`src/rtl/seq_priority_encoder.sv`:
```
// Sequential priority encoder: walks every set bit of an accepted vector,
// one index per beat, with last flag, all-zero flag and popcount.
module seq_priority_encoder #(
  parameter int N         = 16,
  parameter int W         = $clog2(N),
  parameter int CW        = $clog2(N + 1),
  parameter bit MSB_FIRST = 1'b0
) (
  input  logic          clk,
  input  logic          rst_n,
  input  logic [N-1:0]  in_vec,
  input  logic          in_valid,
  output logic          in_ready,
  output logic [W-1:0]  out_idx,
  output logic          out_valid,
  input  logic          out_ready,
  output logic          out_last,
  output logic          out_none,
  output logic [CW-1:0] out_cnt
);

  localparam logic [0:0] IDLE = 1'b0;
  localparam logic [0:0] SCAN = 1'b1;

  logic [0:0]    state;
  logic [N-1:0]  pend;
  logic [N-1:0]  sel;
  logic [CW-1:0] cnt;
  logic          none;
  logic          awake;
  logic [W-1:0]  idx;
  logic          one_left;
  logic          accept;
  logic          take;

  function automatic logic [CW-1:0] popcnt(input logic [N-1:0] v);
    logic [CW-1:0] c;
    c = '0;
    for (int i = 0; i < N; i++) begin
      c = c + CW'(v[i]);
    end
    return c;
  endfunction

  // Later loop iterations override earlier ones, so the loop
  // direction decides which end of the vector wins.
  always_comb begin
    idx = '0;
    sel = '0;
    if (MSB_FIRST) begin
      for (int i = 0; i < N; i++) begin
        if (pend[i]) begin
          idx    = W'(i);
          sel    = '0;
          sel[i] = 1'b1;
        end
      end
    end else begin
      for (int i = N - 1; i >= 0; i--) begin
        if (pend[i]) begin
          idx    = W'(i);
          sel    = '0;
          sel[i] = 1'b1;
        end
      end
    end
  end

  assign one_left  = ~|(pend & (pend - N'(1)));
  assign in_ready  = awake & (state == IDLE);
  assign out_valid = (state == SCAN);
  assign out_idx   = idx;
  assign out_last  = (state == SCAN) & one_left;
  assign out_none  = none;
  assign out_cnt   = cnt;

  assign accept = in_valid & in_ready;
  assign take   = out_valid & out_ready;

  always_ff @(posedge clk or negedge rst_n) begin
    if (!rst_n) begin
      state <= IDLE;
      pend  <= '0;
      cnt   <= '0;
      none  <= 1'b0;
      awake <= 1'b0;
    end else begin
      awake <= 1'b1;
      unique case (state)
        IDLE: begin
          if (accept) begin
            pend  <= in_vec;
            cnt   <= popcnt(in_vec);
            none  <= ~|in_vec;
            state <= SCAN;
          end
        end
        SCAN: begin
          if (take) begin
            pend <= pend & ~sel;
            if (one_left) begin
              state <= IDLE;
            end
          end
        end
        default: state <= IDLE;
      endcase
    end
  end

endmodule

```
`config.mk`:
```
export PLATFORM = asap7
export DESIGN_NAME = seq_priority_encoder
export DESIGN_NICKNAME = d
export VERILOG_FILES = /design/src/rtl/seq_priority_encoder.sv
export SDC_FILE = /design/constraint.sdc
export NUM_CORES = 1
export LEC_CHECK = 0
export ABC_CLOCK_PERIOD_IN_PS = 732
export BUFFER_PORTS_ARGS = -buffer_cell BUFx2_ASAP7_75t_R
export CAP_MARGIN = 40
export CORE_ASPECT_RATIO = 0.8
export CORE_MARGIN = 2
export CORE_UTILIZATION = 55
export CORNER = TC
export CTS_BUF_LIST = BUFx4_ASAP7_75t_R
export DETAILED_ROUTE_END_ITERATION = 10
export GPL_ROUTABILITY_DRIVEN = 0
export GPL_TIMING_DRIVEN = 0
export PLACE_DENSITY = 0.79
export REMOVE_ABC_BUFFERS = 1
export SYNTH_ARGS = -nofsm -noshare
export SYNTH_HDL_FRONTEND = slang
export SYNTH_SLANG_ARGS = --single-unit
```
`constraint.sdc`:
```
# times in ps, capacitances in fF
create_clock -name clk -period 732 [get_ports clk]
set_input_delay 109.8 -clock clk [delete_from_list [all_inputs] [get_ports clk]]
set_output_delay 109.8 -clock clk [all_outputs]
set_load 0.5 [all_outputs]
```
==> results of run 1 <==
==> routing by layer <==
layer | up-vias | global-route usage (%) | part of all wire [%]
M4 | 21 | 2.49 | 16
M3 | 212 | 11.1 | 47
M5 | 0 | 1.48 | 3.7
M2 | 1176 | 13.8 | 33
M1 | 767 | - | -
M7 | - | 0 | 0
M6 | 0 | 0 | 0
==> layout by cell type (no fill, tap or decap), types with 7 or more instances in the layout <==
cell type and n:
AND2x2 8, AND3x1 14, AO21x1 18, AO32x1 7, BUFx2 32, DFFASRHQNx1 24, FAx1 9, INVx1 38
NOR2x1 7, OA21x2 10, OAI21x1 11, TIEHIx1 25
==> cell type report <==
type / instances / area share [%]
Timing Repair Buffer: 32 / 7.52
Sequential cell: 24 / 29.3
Clock buffer: 3 / 0.987
Inverter: 38 / 5.36
Tap cell: 44 / 4.14
Clock inverter: 1 / 0.188
Multi-Input combinational cell: 132 / 48.9
Tie cell: 25 / 3.53
==> state kept, by name, summed over array words and instances, names as in the netlist <==
signal     cells
out_cnt        5
awake          1
out_valid      1
out_none       1
pend          16
==> power by group through the flow <==
stage / Clock, mW / Sequential, mW / Combinational (mW)
after global routing: 0.0213 / 0.0870 / 0.193
after detailed placement: 0 / 0.0863 / 0.183
after floorplan: 0 / 0.0818 / 0.151
final: 0.0200 / 0.0855 / 0.183
after CTS: 0.0203 / 0.0852 / 0.184
after global placement: 0 / 0.0860 / 0.182
==> kinds of logic after synthesis <==
family	after synthesis
DFF	24
adders and majority gates	13
buffers and inverters	53
other	1
and+or+nand+nor	49
xor gates and xnor gates	6
AOI/OAI and AO/OA	64
==> per-stage QoR <==
stage	std cells	hold slack [ps]	worst slack, ps
2_1_floorplan	219	54.8	165
3_3_place_gp	295	56.6	104
3_5_place_dp	295	57.9	103
4_1_cts	299	57.2	162
5_1_grt	299	59.4	141
6_report	299	57.9	162
==> worst max-delay path, stage by stage <==
cell and delay, ps:
BUFx2 21, FAx1 88, FAx1 77, INVx1 21, FAx1 50, INVx1 17, FAx1 69, AND2x2 40
FAx1 31, XOR2x2 35, XNOR2x2 28, AO21x1 18
==> final timing paths <==
check	end	depth (start not counted)	slack, ps	from
hold / removal	out_cnt[4]	1	58	out_cnt[4]
setup reg to reg	pend[7]	4	317	out_valid
setup / recovery	out_cnt[2]	12	162	in_vec[1]
min in group asynchronous	out_none	1	65	rst_n
max in group asynchronous	pend[3]	1	637	rst_n
hold reg to reg	out_cnt[4]	1	58	out_cnt[4]
==> flow_summary.yaml, run 1 <==
logic_synthesis:
  synth_area_per_cell_sq_um: 0.131
  synthTopCellsByCount: "INVx1 (38), DFFASRHQNx1 (24), AO21x1 (18)"
  synth_xor_area_share_pct: 3.49
  ys_ff_latch: 24
  syn_area_sq_um: 27.6
  synth_most_common_cell: "INVx1"
  synth_cells: 210
  synth_warnings: 1
  yosysSeqAreaShare_pct: 33.0
  yosysUniqueCellTypes: 32
  synth_fa_ha_area_share_pct: 8.62
  synth_comb_area_leader: "compound AO/OA/AOI/OAI gates"
  synth_largest_area_cell: "DFFASRHQNx1"
  synthTopCellsByArea: "DFFASRHQNx1 (33%), FAx1 (6.7%), INVx1 (6.0%)"
  yosys.area_share.simple_pct: 17.4
  yosysTopAreaCellShare_pct: 33.0
  synth_flop_cell: "DFFASRHQNx1"
  synth_compound_area_share_pct: 25.6
  synthArstFlopShare_pct: 100
sta:
  relSlewSlack_pct: 42.7
  fmax_ghz: 1.76
  layout_min_cycle_time_ps: 570
  post-route-period-util_pct: 77.8
  slew_violations: 0
  rsz0062_at_grt: "false"
  finalSetupViolations: 0
  hold_violations: 0
  setup_tns_ps: 0
  tightest_slew_ps: 183
  skew_ps: 2.97
cts:
  cts-resized-gates: 0
  cts_sinks: 24
  cts_hold_buf: 0
  cts_root_buffer: "BUFx4"
  ctsLongestPathBuffers: 2
  insertion_delay_ps: 54
  htree_levels: 1
  cts_setup_buffers: 0
  cts_made_buffers: 3
  cts_tree: "built"
  clk_pin_slew_worst_paths_ps: 27
pwr:
  peakVddDrop_v: 0.00314
  powerDensity_nw_per_um2: 9300
  combPwrFrac_pct: 63.4
  switchingPower_uw: 123
  p_seq_share_pct: 29.6
  internal-power_uw: 165
  power_uw: 288
  switching_share_pct: 42.6
  p_clk_share_pct: 6.9
  cellLeakagePower_nw: 19.1
worst_setup_path:
  cp_max_fo: 4
  critPathKind: "input pin to flip-flop"
  cp-start-kind: "input pin"
  cp_data_arrival_time_ps: 608
  cp.required_ps: 770
  setup.worst_path.end_class: "flip-flop"
finish:
  drive_above_1_share_pct: 29.0
  design_area_sq_um: 31.0
  n_antenna_cell: 0
  nets: 285
  syn_to_final_growth_pct: 12.5
  multi_input_comb_area_sq_um: 15.2
  final_util_pct: 66.7
  regArea_sq_um: 9.10
  fillers: 262
detailed_routing:
  m3_length_um: 278
  wl_m2_um: 195
  vias: 2176
  drc_errors: 0
  ant_nets: 0
  dr.pass1.iters: 4
  routed_wl_um: 590
  wl_m4_um: 93
  avgViaCountPerCell: 7.28
  drtIter0Drc: 94
  wl_per_cell_um: 1.97
die:
  start_util_pct: 59.2
  die_h_um: 10.3
  dieArea_sq_um: 123
  fp-row-count: 22
  io_pins: 33
  die_x_um: 11.9
  core_sq_um: 46.5
global_routing:
  grt_max_degree: 25
  grt_pass1_vias: 1919
  grt.total_usage_pct: 5.91
  overflow: 0
  grt_pass1_wl_um: 961
placement:
  portBuffers: 32
  hpwl_um: 469
  place_area_sq_um: 30.6
run_status:
  status: "finished, final reports clean"
min_path:
  hold_class: "flip-flop to flip-flop"
run:
  maxCapViolCount: 0
(Power assumes the default switching activity.)
==> inputs of run 2 (changes only) <==
--- a/config.mk
+++ b/config.mk
@@ -5,7 +5,7 @@
 export SDC_FILE = /design/constraint.sdc
 export NUM_CORES = 1
 export LEC_CHECK = 0
-export ABC_CLOCK_PERIOD_IN_PS = 732
+export ABC_CLOCK_PERIOD_IN_PS = 550
 export BUFFER_PORTS_ARGS = -buffer_cell BUFx2_ASAP7_75t_R
 export CAP_MARGIN = 40
 export CORE_ASPECT_RATIO = 0.8
==> constraint.sdc (replaced) <==
# times in ps, capacitances in fF
create_clock -name clk -period 550 [get_ports clk]
set_input_delay 82.5 -clock clk [delete_from_list [all_inputs] [get_ports clk]]
set_output_delay 82.5 -clock clk [all_outputs]
set_load 0.5 [all_outputs]
==> run 2 against run 1 <==
  * First-iteration DRC count down 39%
  * Sequential power up 33%
  * Design area is 0.28% higher
  * Clock skew rose by 0.076 ps
  * Die area is the same
  * Critical endpoint unchanged
  * Highest routed layer unchanged
==> flow_summary.yaml, run 2 (synthesis results as in run 1) <==
finish:
  nets: 286
  multi_input_comb_area_sq_um: 15.2
  n_antenna_cell: 0
  fillers: 261
  largest_register: "pend"
  drive_above_1_share_pct: 29.3
  syn_to_final_growth_pct: 12.9
  layout_commonest_cell: "INVx1"
  final_cell_mix: "INVx1 (38), BUFx2 (32), TIEHIx1 (25), DFFASRHQNx1 (24), AO21x1 (18)"
  design_area_sq_um: 31.1
  stdcell_count: 300
  regArea_sq_um: 9.10
  largest_reg_flops: 16
worst_setup_path:
  r2r_slack_ps: 136
  reg2reg_depth: 4
  cp-start-kind: "input pin"
  setup.worst_path.end_class: "flip-flop"
  critPathKind: "input pin to flip-flop"
  cp.required_ps: 588
  reg2reg_from: "out_valid"
  max_stage_delay_ps: 70
  cp_slowest_cell: "FAx1"
  cp_max_fo: 3
  path_common_cell: "FAx1"
  cp_data_arrival_time_ps: 560
  crit_path_cell_trace: "BUFx2 > INVx1 > FAx1 > INVx1 > FAx1 > INVx1 > FAx1 > INVx1 > FAx1 > AND2x2 > FAx1 > XOR2x2 > XNOR2x2 > AO21x1"
  r2r_end: "pend[7]"
global_routing:
  grt_pass1_vias: 1919
  grt_pass1_wl_um: 961
  grt_max_degree: 25
  grt.total_usage_pct: 5.91
  overflow: 0
detailed_routing:
  drtIter0Drc: 57
  wl_m2_um: 193
  ant_nets: 0
  avgViaCountPerCell: 7.14
  wl_per_cell_um: 1.97
  m3_length_um: 278
  wl_m4_um: 96
  drc_errors: 0
  routed_wl_um: 590
  vias: 2141
  dr.pass1.iters: 3
run_status:
  status: "finished, final reports clean"
cts:
  ctsLongestPathBuffers: 2
  cts_sinks: 24
  cts_root_buffer: "BUFx4"
  insertion_delay_ps: 54
  htree_levels: 1
  cts_tree: "built"
  cts_hold_buf: 0
  cts_made_buffers: 3
  clk_pin_slew_worst_paths_ps: 27
run:
  maxCapViolCount: 0
pwr:
  cellLeakagePower_nw: 19.2
  peakVddDrop_v: 0.00418
  powerDensity_nw_per_um2: 12400
sta:
  hold_violations: 0
  relSlewSlack_pct: 42.3
  holdWs_ps: 38.9
  setup_tns_ps: 0
  layout_min_cycle_time_ps: 522
  tightest_slew_ps: 185
  slew_violations: 0
  finalSetupViolations: 0
  rsz0062_at_grt: "false"
  fmax_ghz: 1.92
  post-route-period-util_pct: 94.9
  skew_ps: 3.05
placement:
  place_area_sq_um: 30.6
  portBuffers: 32
  hpwl_um: 469
  placed_cells_incl_taps: 295
die:
  fp-row-count: 22
  core_sq_um: 46.5
  io_pins: 33
  dieArea_sq_um: 123
  die_h_um: 10.3
  start_util_pct: 59.2
  die_x_um: 11.9
min_path:
  hold_class: "input pin to asynchronous set/reset pin"
run 2: critical path: cells and delay by family:
kind,cells,cell delay [ps]
adder cells (fa/ha/maj),5,262
AO/OA/AOI/OAI,1,18
AND/OR/NAND/NOR,1,40
XOR/XNOR,2,63
buffers and inverters,5,92
run 2: through the flow:
stage | total power [mW] | setup WS, ps | utilization (%)
2_1_floorplan | 0.310 | 10.5 | -
3_3_place_gp | 0.356 | -50.6 | 65.9
3_5_place_dp | 0.359 | -51.5 | 65.9
4_1_cts | 0.385 | 6.82 | 66.7
5_1_grt | 0.401 | 4.91 | 66.9
6_report | 0.384 | 28.1 | 66.9
run 2: layout make-up:
cell class	count	share of cell area, %
multi-input cells	132	48.8
flip-flops and latches	24	29.3
repair buffers	33	7.78
inverters	38	5.34
well taps	44	4.13
tie cells	25	3.52
clock buffers	3	0.985
clock inverters	1	0.188
run 2: worst max-delay path by stage:
stage | from | endpoint | slack, ps | depth (start not counted)
floorplan | in_vec[1] | out_cnt[2] | 10 | 11
global placement | in_vec[1] | out_cnt[2] | -51 | 12
detailed placement | in_vec[1] | out_cnt[2] | -51 | 12
CTS | in_vec[1] | out_cnt[2] | 7 | 12
global route | in_vec[7] | out_cnt[2] | 5 | 14
finish | in_vec[7] | out_cnt[2] | 28 | 14
run 2: layer usage:
layer | part of all wire (%) | global-route usage (%) | vias to the layer above
M7 | 0 | 0 | -
M6 | 0 | 0 | 0
M5 | 3.7 | 1.48 | 0
M4 | 16 | 2.49 | 23
M3 | 47 | 11.1 | 211
M2 | 33 | 13.8 | 1138
M1 | - | - | 769
run 2: repair_timing:
| item | in CTS | in global routing |
|---|---|---|
| gates resized for setup | 0 | 0 |
| setup endpoints to repair | 0 | 3 |
| setup buffers | 0 | 1 |
| endpoints found under the hold margin | 0 | 0 |
run 2: report_power, final:
| group | internal (mW) | switching, mW |
|---|---|---|
| Sequential | 0.0737 | 0.0402 |
| Clock | 0.0104 | 0.0161 |
| Combinational | 0.136 | 0.108 |
| Total | 0.220 | 0.164 |
==> inputs of run 3 (changes only) <==
--- a/config.mk
+++ b/config.mk
@@ -12,12 +12,13 @@
 export CORE_MARGIN = 2
 export CORE_UTILIZATION = 55
 export CORNER = TC
-export CTS_BUF_LIST = BUFx4_ASAP7_75t_R
+export CTS_BUF_LIST = BUFx8_ASAP7_75t_R
 export DETAILED_ROUTE_END_ITERATION = 10
 export GPL_ROUTABILITY_DRIVEN = 0
 export GPL_TIMING_DRIVEN = 0
 export PLACE_DENSITY = 0.79
 export REMOVE_ABC_BUFFERS = 1
+export SETUP_SLACK_MARGIN = 20.0
 export SYNTH_ARGS = -nofsm -noshare
 export SYNTH_HDL_FRONTEND = slang
 export SYNTH_SLANG_ARGS = --single-unit
==> run 3 against run 2 <==
  * Via count is 0.61% higher
  * Flip-flop and latch count stayed put
  * Register-to-register slack hardly changed
  * Core utilization is 1.7 points higher
  * Wire length is 0.85% higher
  * Largest cell class unchanged
  * Clock power is 56% higher
  * Worst setup slack better by 9.8 ps
  * Final cell count is 1.7% higher
  * Maximum frequency is 1.9% higher
  * Clock skew is 0.73 ps lower
  * Die area stayed put
  * Largest power group unchanged
==> flow_summary.yaml, run 3 (synthesis results as in run 1) <==
finish:
  stdcell_count: 305
  n_antenna_cell: 0
  syn_to_final_growth_pct: 15.7
  nets: 291
  largest_reg_flops: 16
  layout_commonest_cell: "INVx1"
  largest_register: "pend"
  final_cell_mix: "INVx1 (37), BUFx2 (32), TIEHIx1 (25), DFFASRHQNx1 (24), AO21x1 (18)"
  final_util_pct: 68.6
  drive_above_1_share_pct: 31.0
  fillers: 248
worst_setup_path:
  r2r_end: "pend[7]"
  reg2reg_depth: 4
  endpoint: "out_cnt[3]"
  cp.required_ps: 579
  cp_max_fo: 3
  reg2reg_from: "out_valid"
  critPathKind: "input pin to flip-flop"
  setup.worst_path.end_class: "flip-flop"
  r2r_slack_ps: 136
  cp_data_arrival_time_ps: 541
  cp-start-kind: "input pin"
  critPathLaunch: "in_vec[5]"
cts:
  clk_pin_slew_worst_paths_ps: 18
  ctsLongestPathBuffers: 2
  cts_made_buffers: 3
  cts_root_buffer: "BUFx8"
  htree_levels: 1
  cts_sinks: 24
  cts_tree: "built"
  insertion_delay_ps: 46
detailed_routing:
  wl_per_cell_um: 1.95
  ant_nets: 0
  routed_wl_um: 595
  dr.pass1.iters: 3
  drc_errors: 0
  drtIter0Drc: 100
  avgViaCountPerCell: 7.06
  vias: 2154
placement:
  portBuffers: 32
  placed_cells_incl_taps: 295
  hpwl_um: 469
die:
  start_util_pct: 59.2
  die_h_um: 10.3
  io_pins: 33
  dieArea_sq_um: 123
  core_sq_um: 46.5
  die_x_um: 11.9
  fp-row-count: 22
global_routing:
  grt.total_usage_pct: 5.97
  grt_pass1_wl_um: 969
  overflow: 0
  grt_pass1_vias: 1949
  grt_max_degree: 25
sta:
  fmax_ghz: 1.95
  slew_violations: 0
  post-route-period-util_pct: 93.1
  tightest_slew_ps: 185
  rsz0062_at_grt: "false"
  layout_min_cycle_time_ps: 512
  hold_violations: 0
  setup_tns_ps: 0
  skew_ps: 2.32
  relSlewSlack_pct: 42.0
  holdWs_ps: 50.8
  finalSetupViolations: 0
run:
  maxCapViolCount: 0
pwr:
  cellLeakagePower_nw: 20.3
  peakVddDrop_v: 0.00441
  powerDensity_nw_per_um2: 12700
min_path:
  hold_class: "input pin to asynchronous set/reset pin"
run_status:
  status: "finished, final reports clean"
-- run 3: cell types whose count changed in the layout (fill, tap and decap cells not counted), sizes merged --
cell / previous run / this run
INV: 39 / 38
BUF: 36 / 42
-- run 3: layout make-up --
| type | instances | area (sq um) | area share (%) |
|---|---|---|---|
| clock buffers | 4 | 0.700 | 2.19 |
| inverters | 38 | 1.68 | 5.26 |
| tie cells | 25 | 1.09 | 3.43 |
| flip-flops and latches | 24 | 9.10 | 28.5 |
| repair buffers | 38 | 2.86 | 8.96 |
| well taps | 44 | 1.28 | 4.02 |
| multi-input cells | 132 | 15.2 | 47.6 |
-- run 3: worst max-delay path, cell delays in order --
cell	delay, ps
BUFx2	17
INVx1	13
FAx1	53
INVx1	19
FAx1	48
INVx1	19
FAx1	52
INVx1	19
FAx1	61
AND2x2	36
INVx1	12
MAJx2	29
MAJx2	29
XNOR2x2	29
AO21x1	21
-- run 3: worst min path at each step --
stage	start	end	slack (ps)
after floorplan	out_none	out_none	55
after global placement	out_cnt[4]	out_cnt[4]	57
after detailed placement	out_cnt[4]	out_cnt[4]	58
after CTS	rst_n	out_none	52
after global routing	rst_n	out_cnt[4]	52
final	rst_n	out_cnt[4]	51
-- run 3: timing repair --
action	4_1_cts	5_1_grt
setup endpoints to repair	3	3
setup buffers	2	4
pin swaps	2	7
gates resized for setup	0	1
hold buffers	0	0
cloned	0	0
hold endpoints to repair	0	0
-- run 3: report_power, final --
part | leakage (nW) | switching (mW) | total [mW] | internal (mW)
Clock | 0.955 | 0.0166 | 0.0413 | 0.0247
Sequential | 3.90 | 0.0401 | 0.114 | 0.0740
Combinational | 15.4 | 0.109 | 0.248 | 0.139
Total | 20.3 | 0.165 | 0.403 | 0.238
-- run 3: routing by layer --
layer  routed length [um]  share of wire (%)  global-route usage, %  vias up
M1                      -                  -                      -      779
M2                    193                 32                   13.8     1152
M3                    284                 48                   11.2      200
M4                     91                 15                   2.39       23
M5                     24                4.0                   1.74        0
M6                      0                  0                      0        0
M7                      0                  0                      0        -
-- run 3: metrics by stage --
step / power [mW] / area, sq um / worst slack, ps
CTS: 0.401 / 31.5 / 23.4
finish: 0.403 / 31.9 / 37.9
floorplan: 0.310 / 27.0 / 10.5
detailed placement: 0.359 / 30.6 / -51.5
global route: 0.420 / 31.9 / 19.4
global placement: 0.356 / 30.6 / -50.6
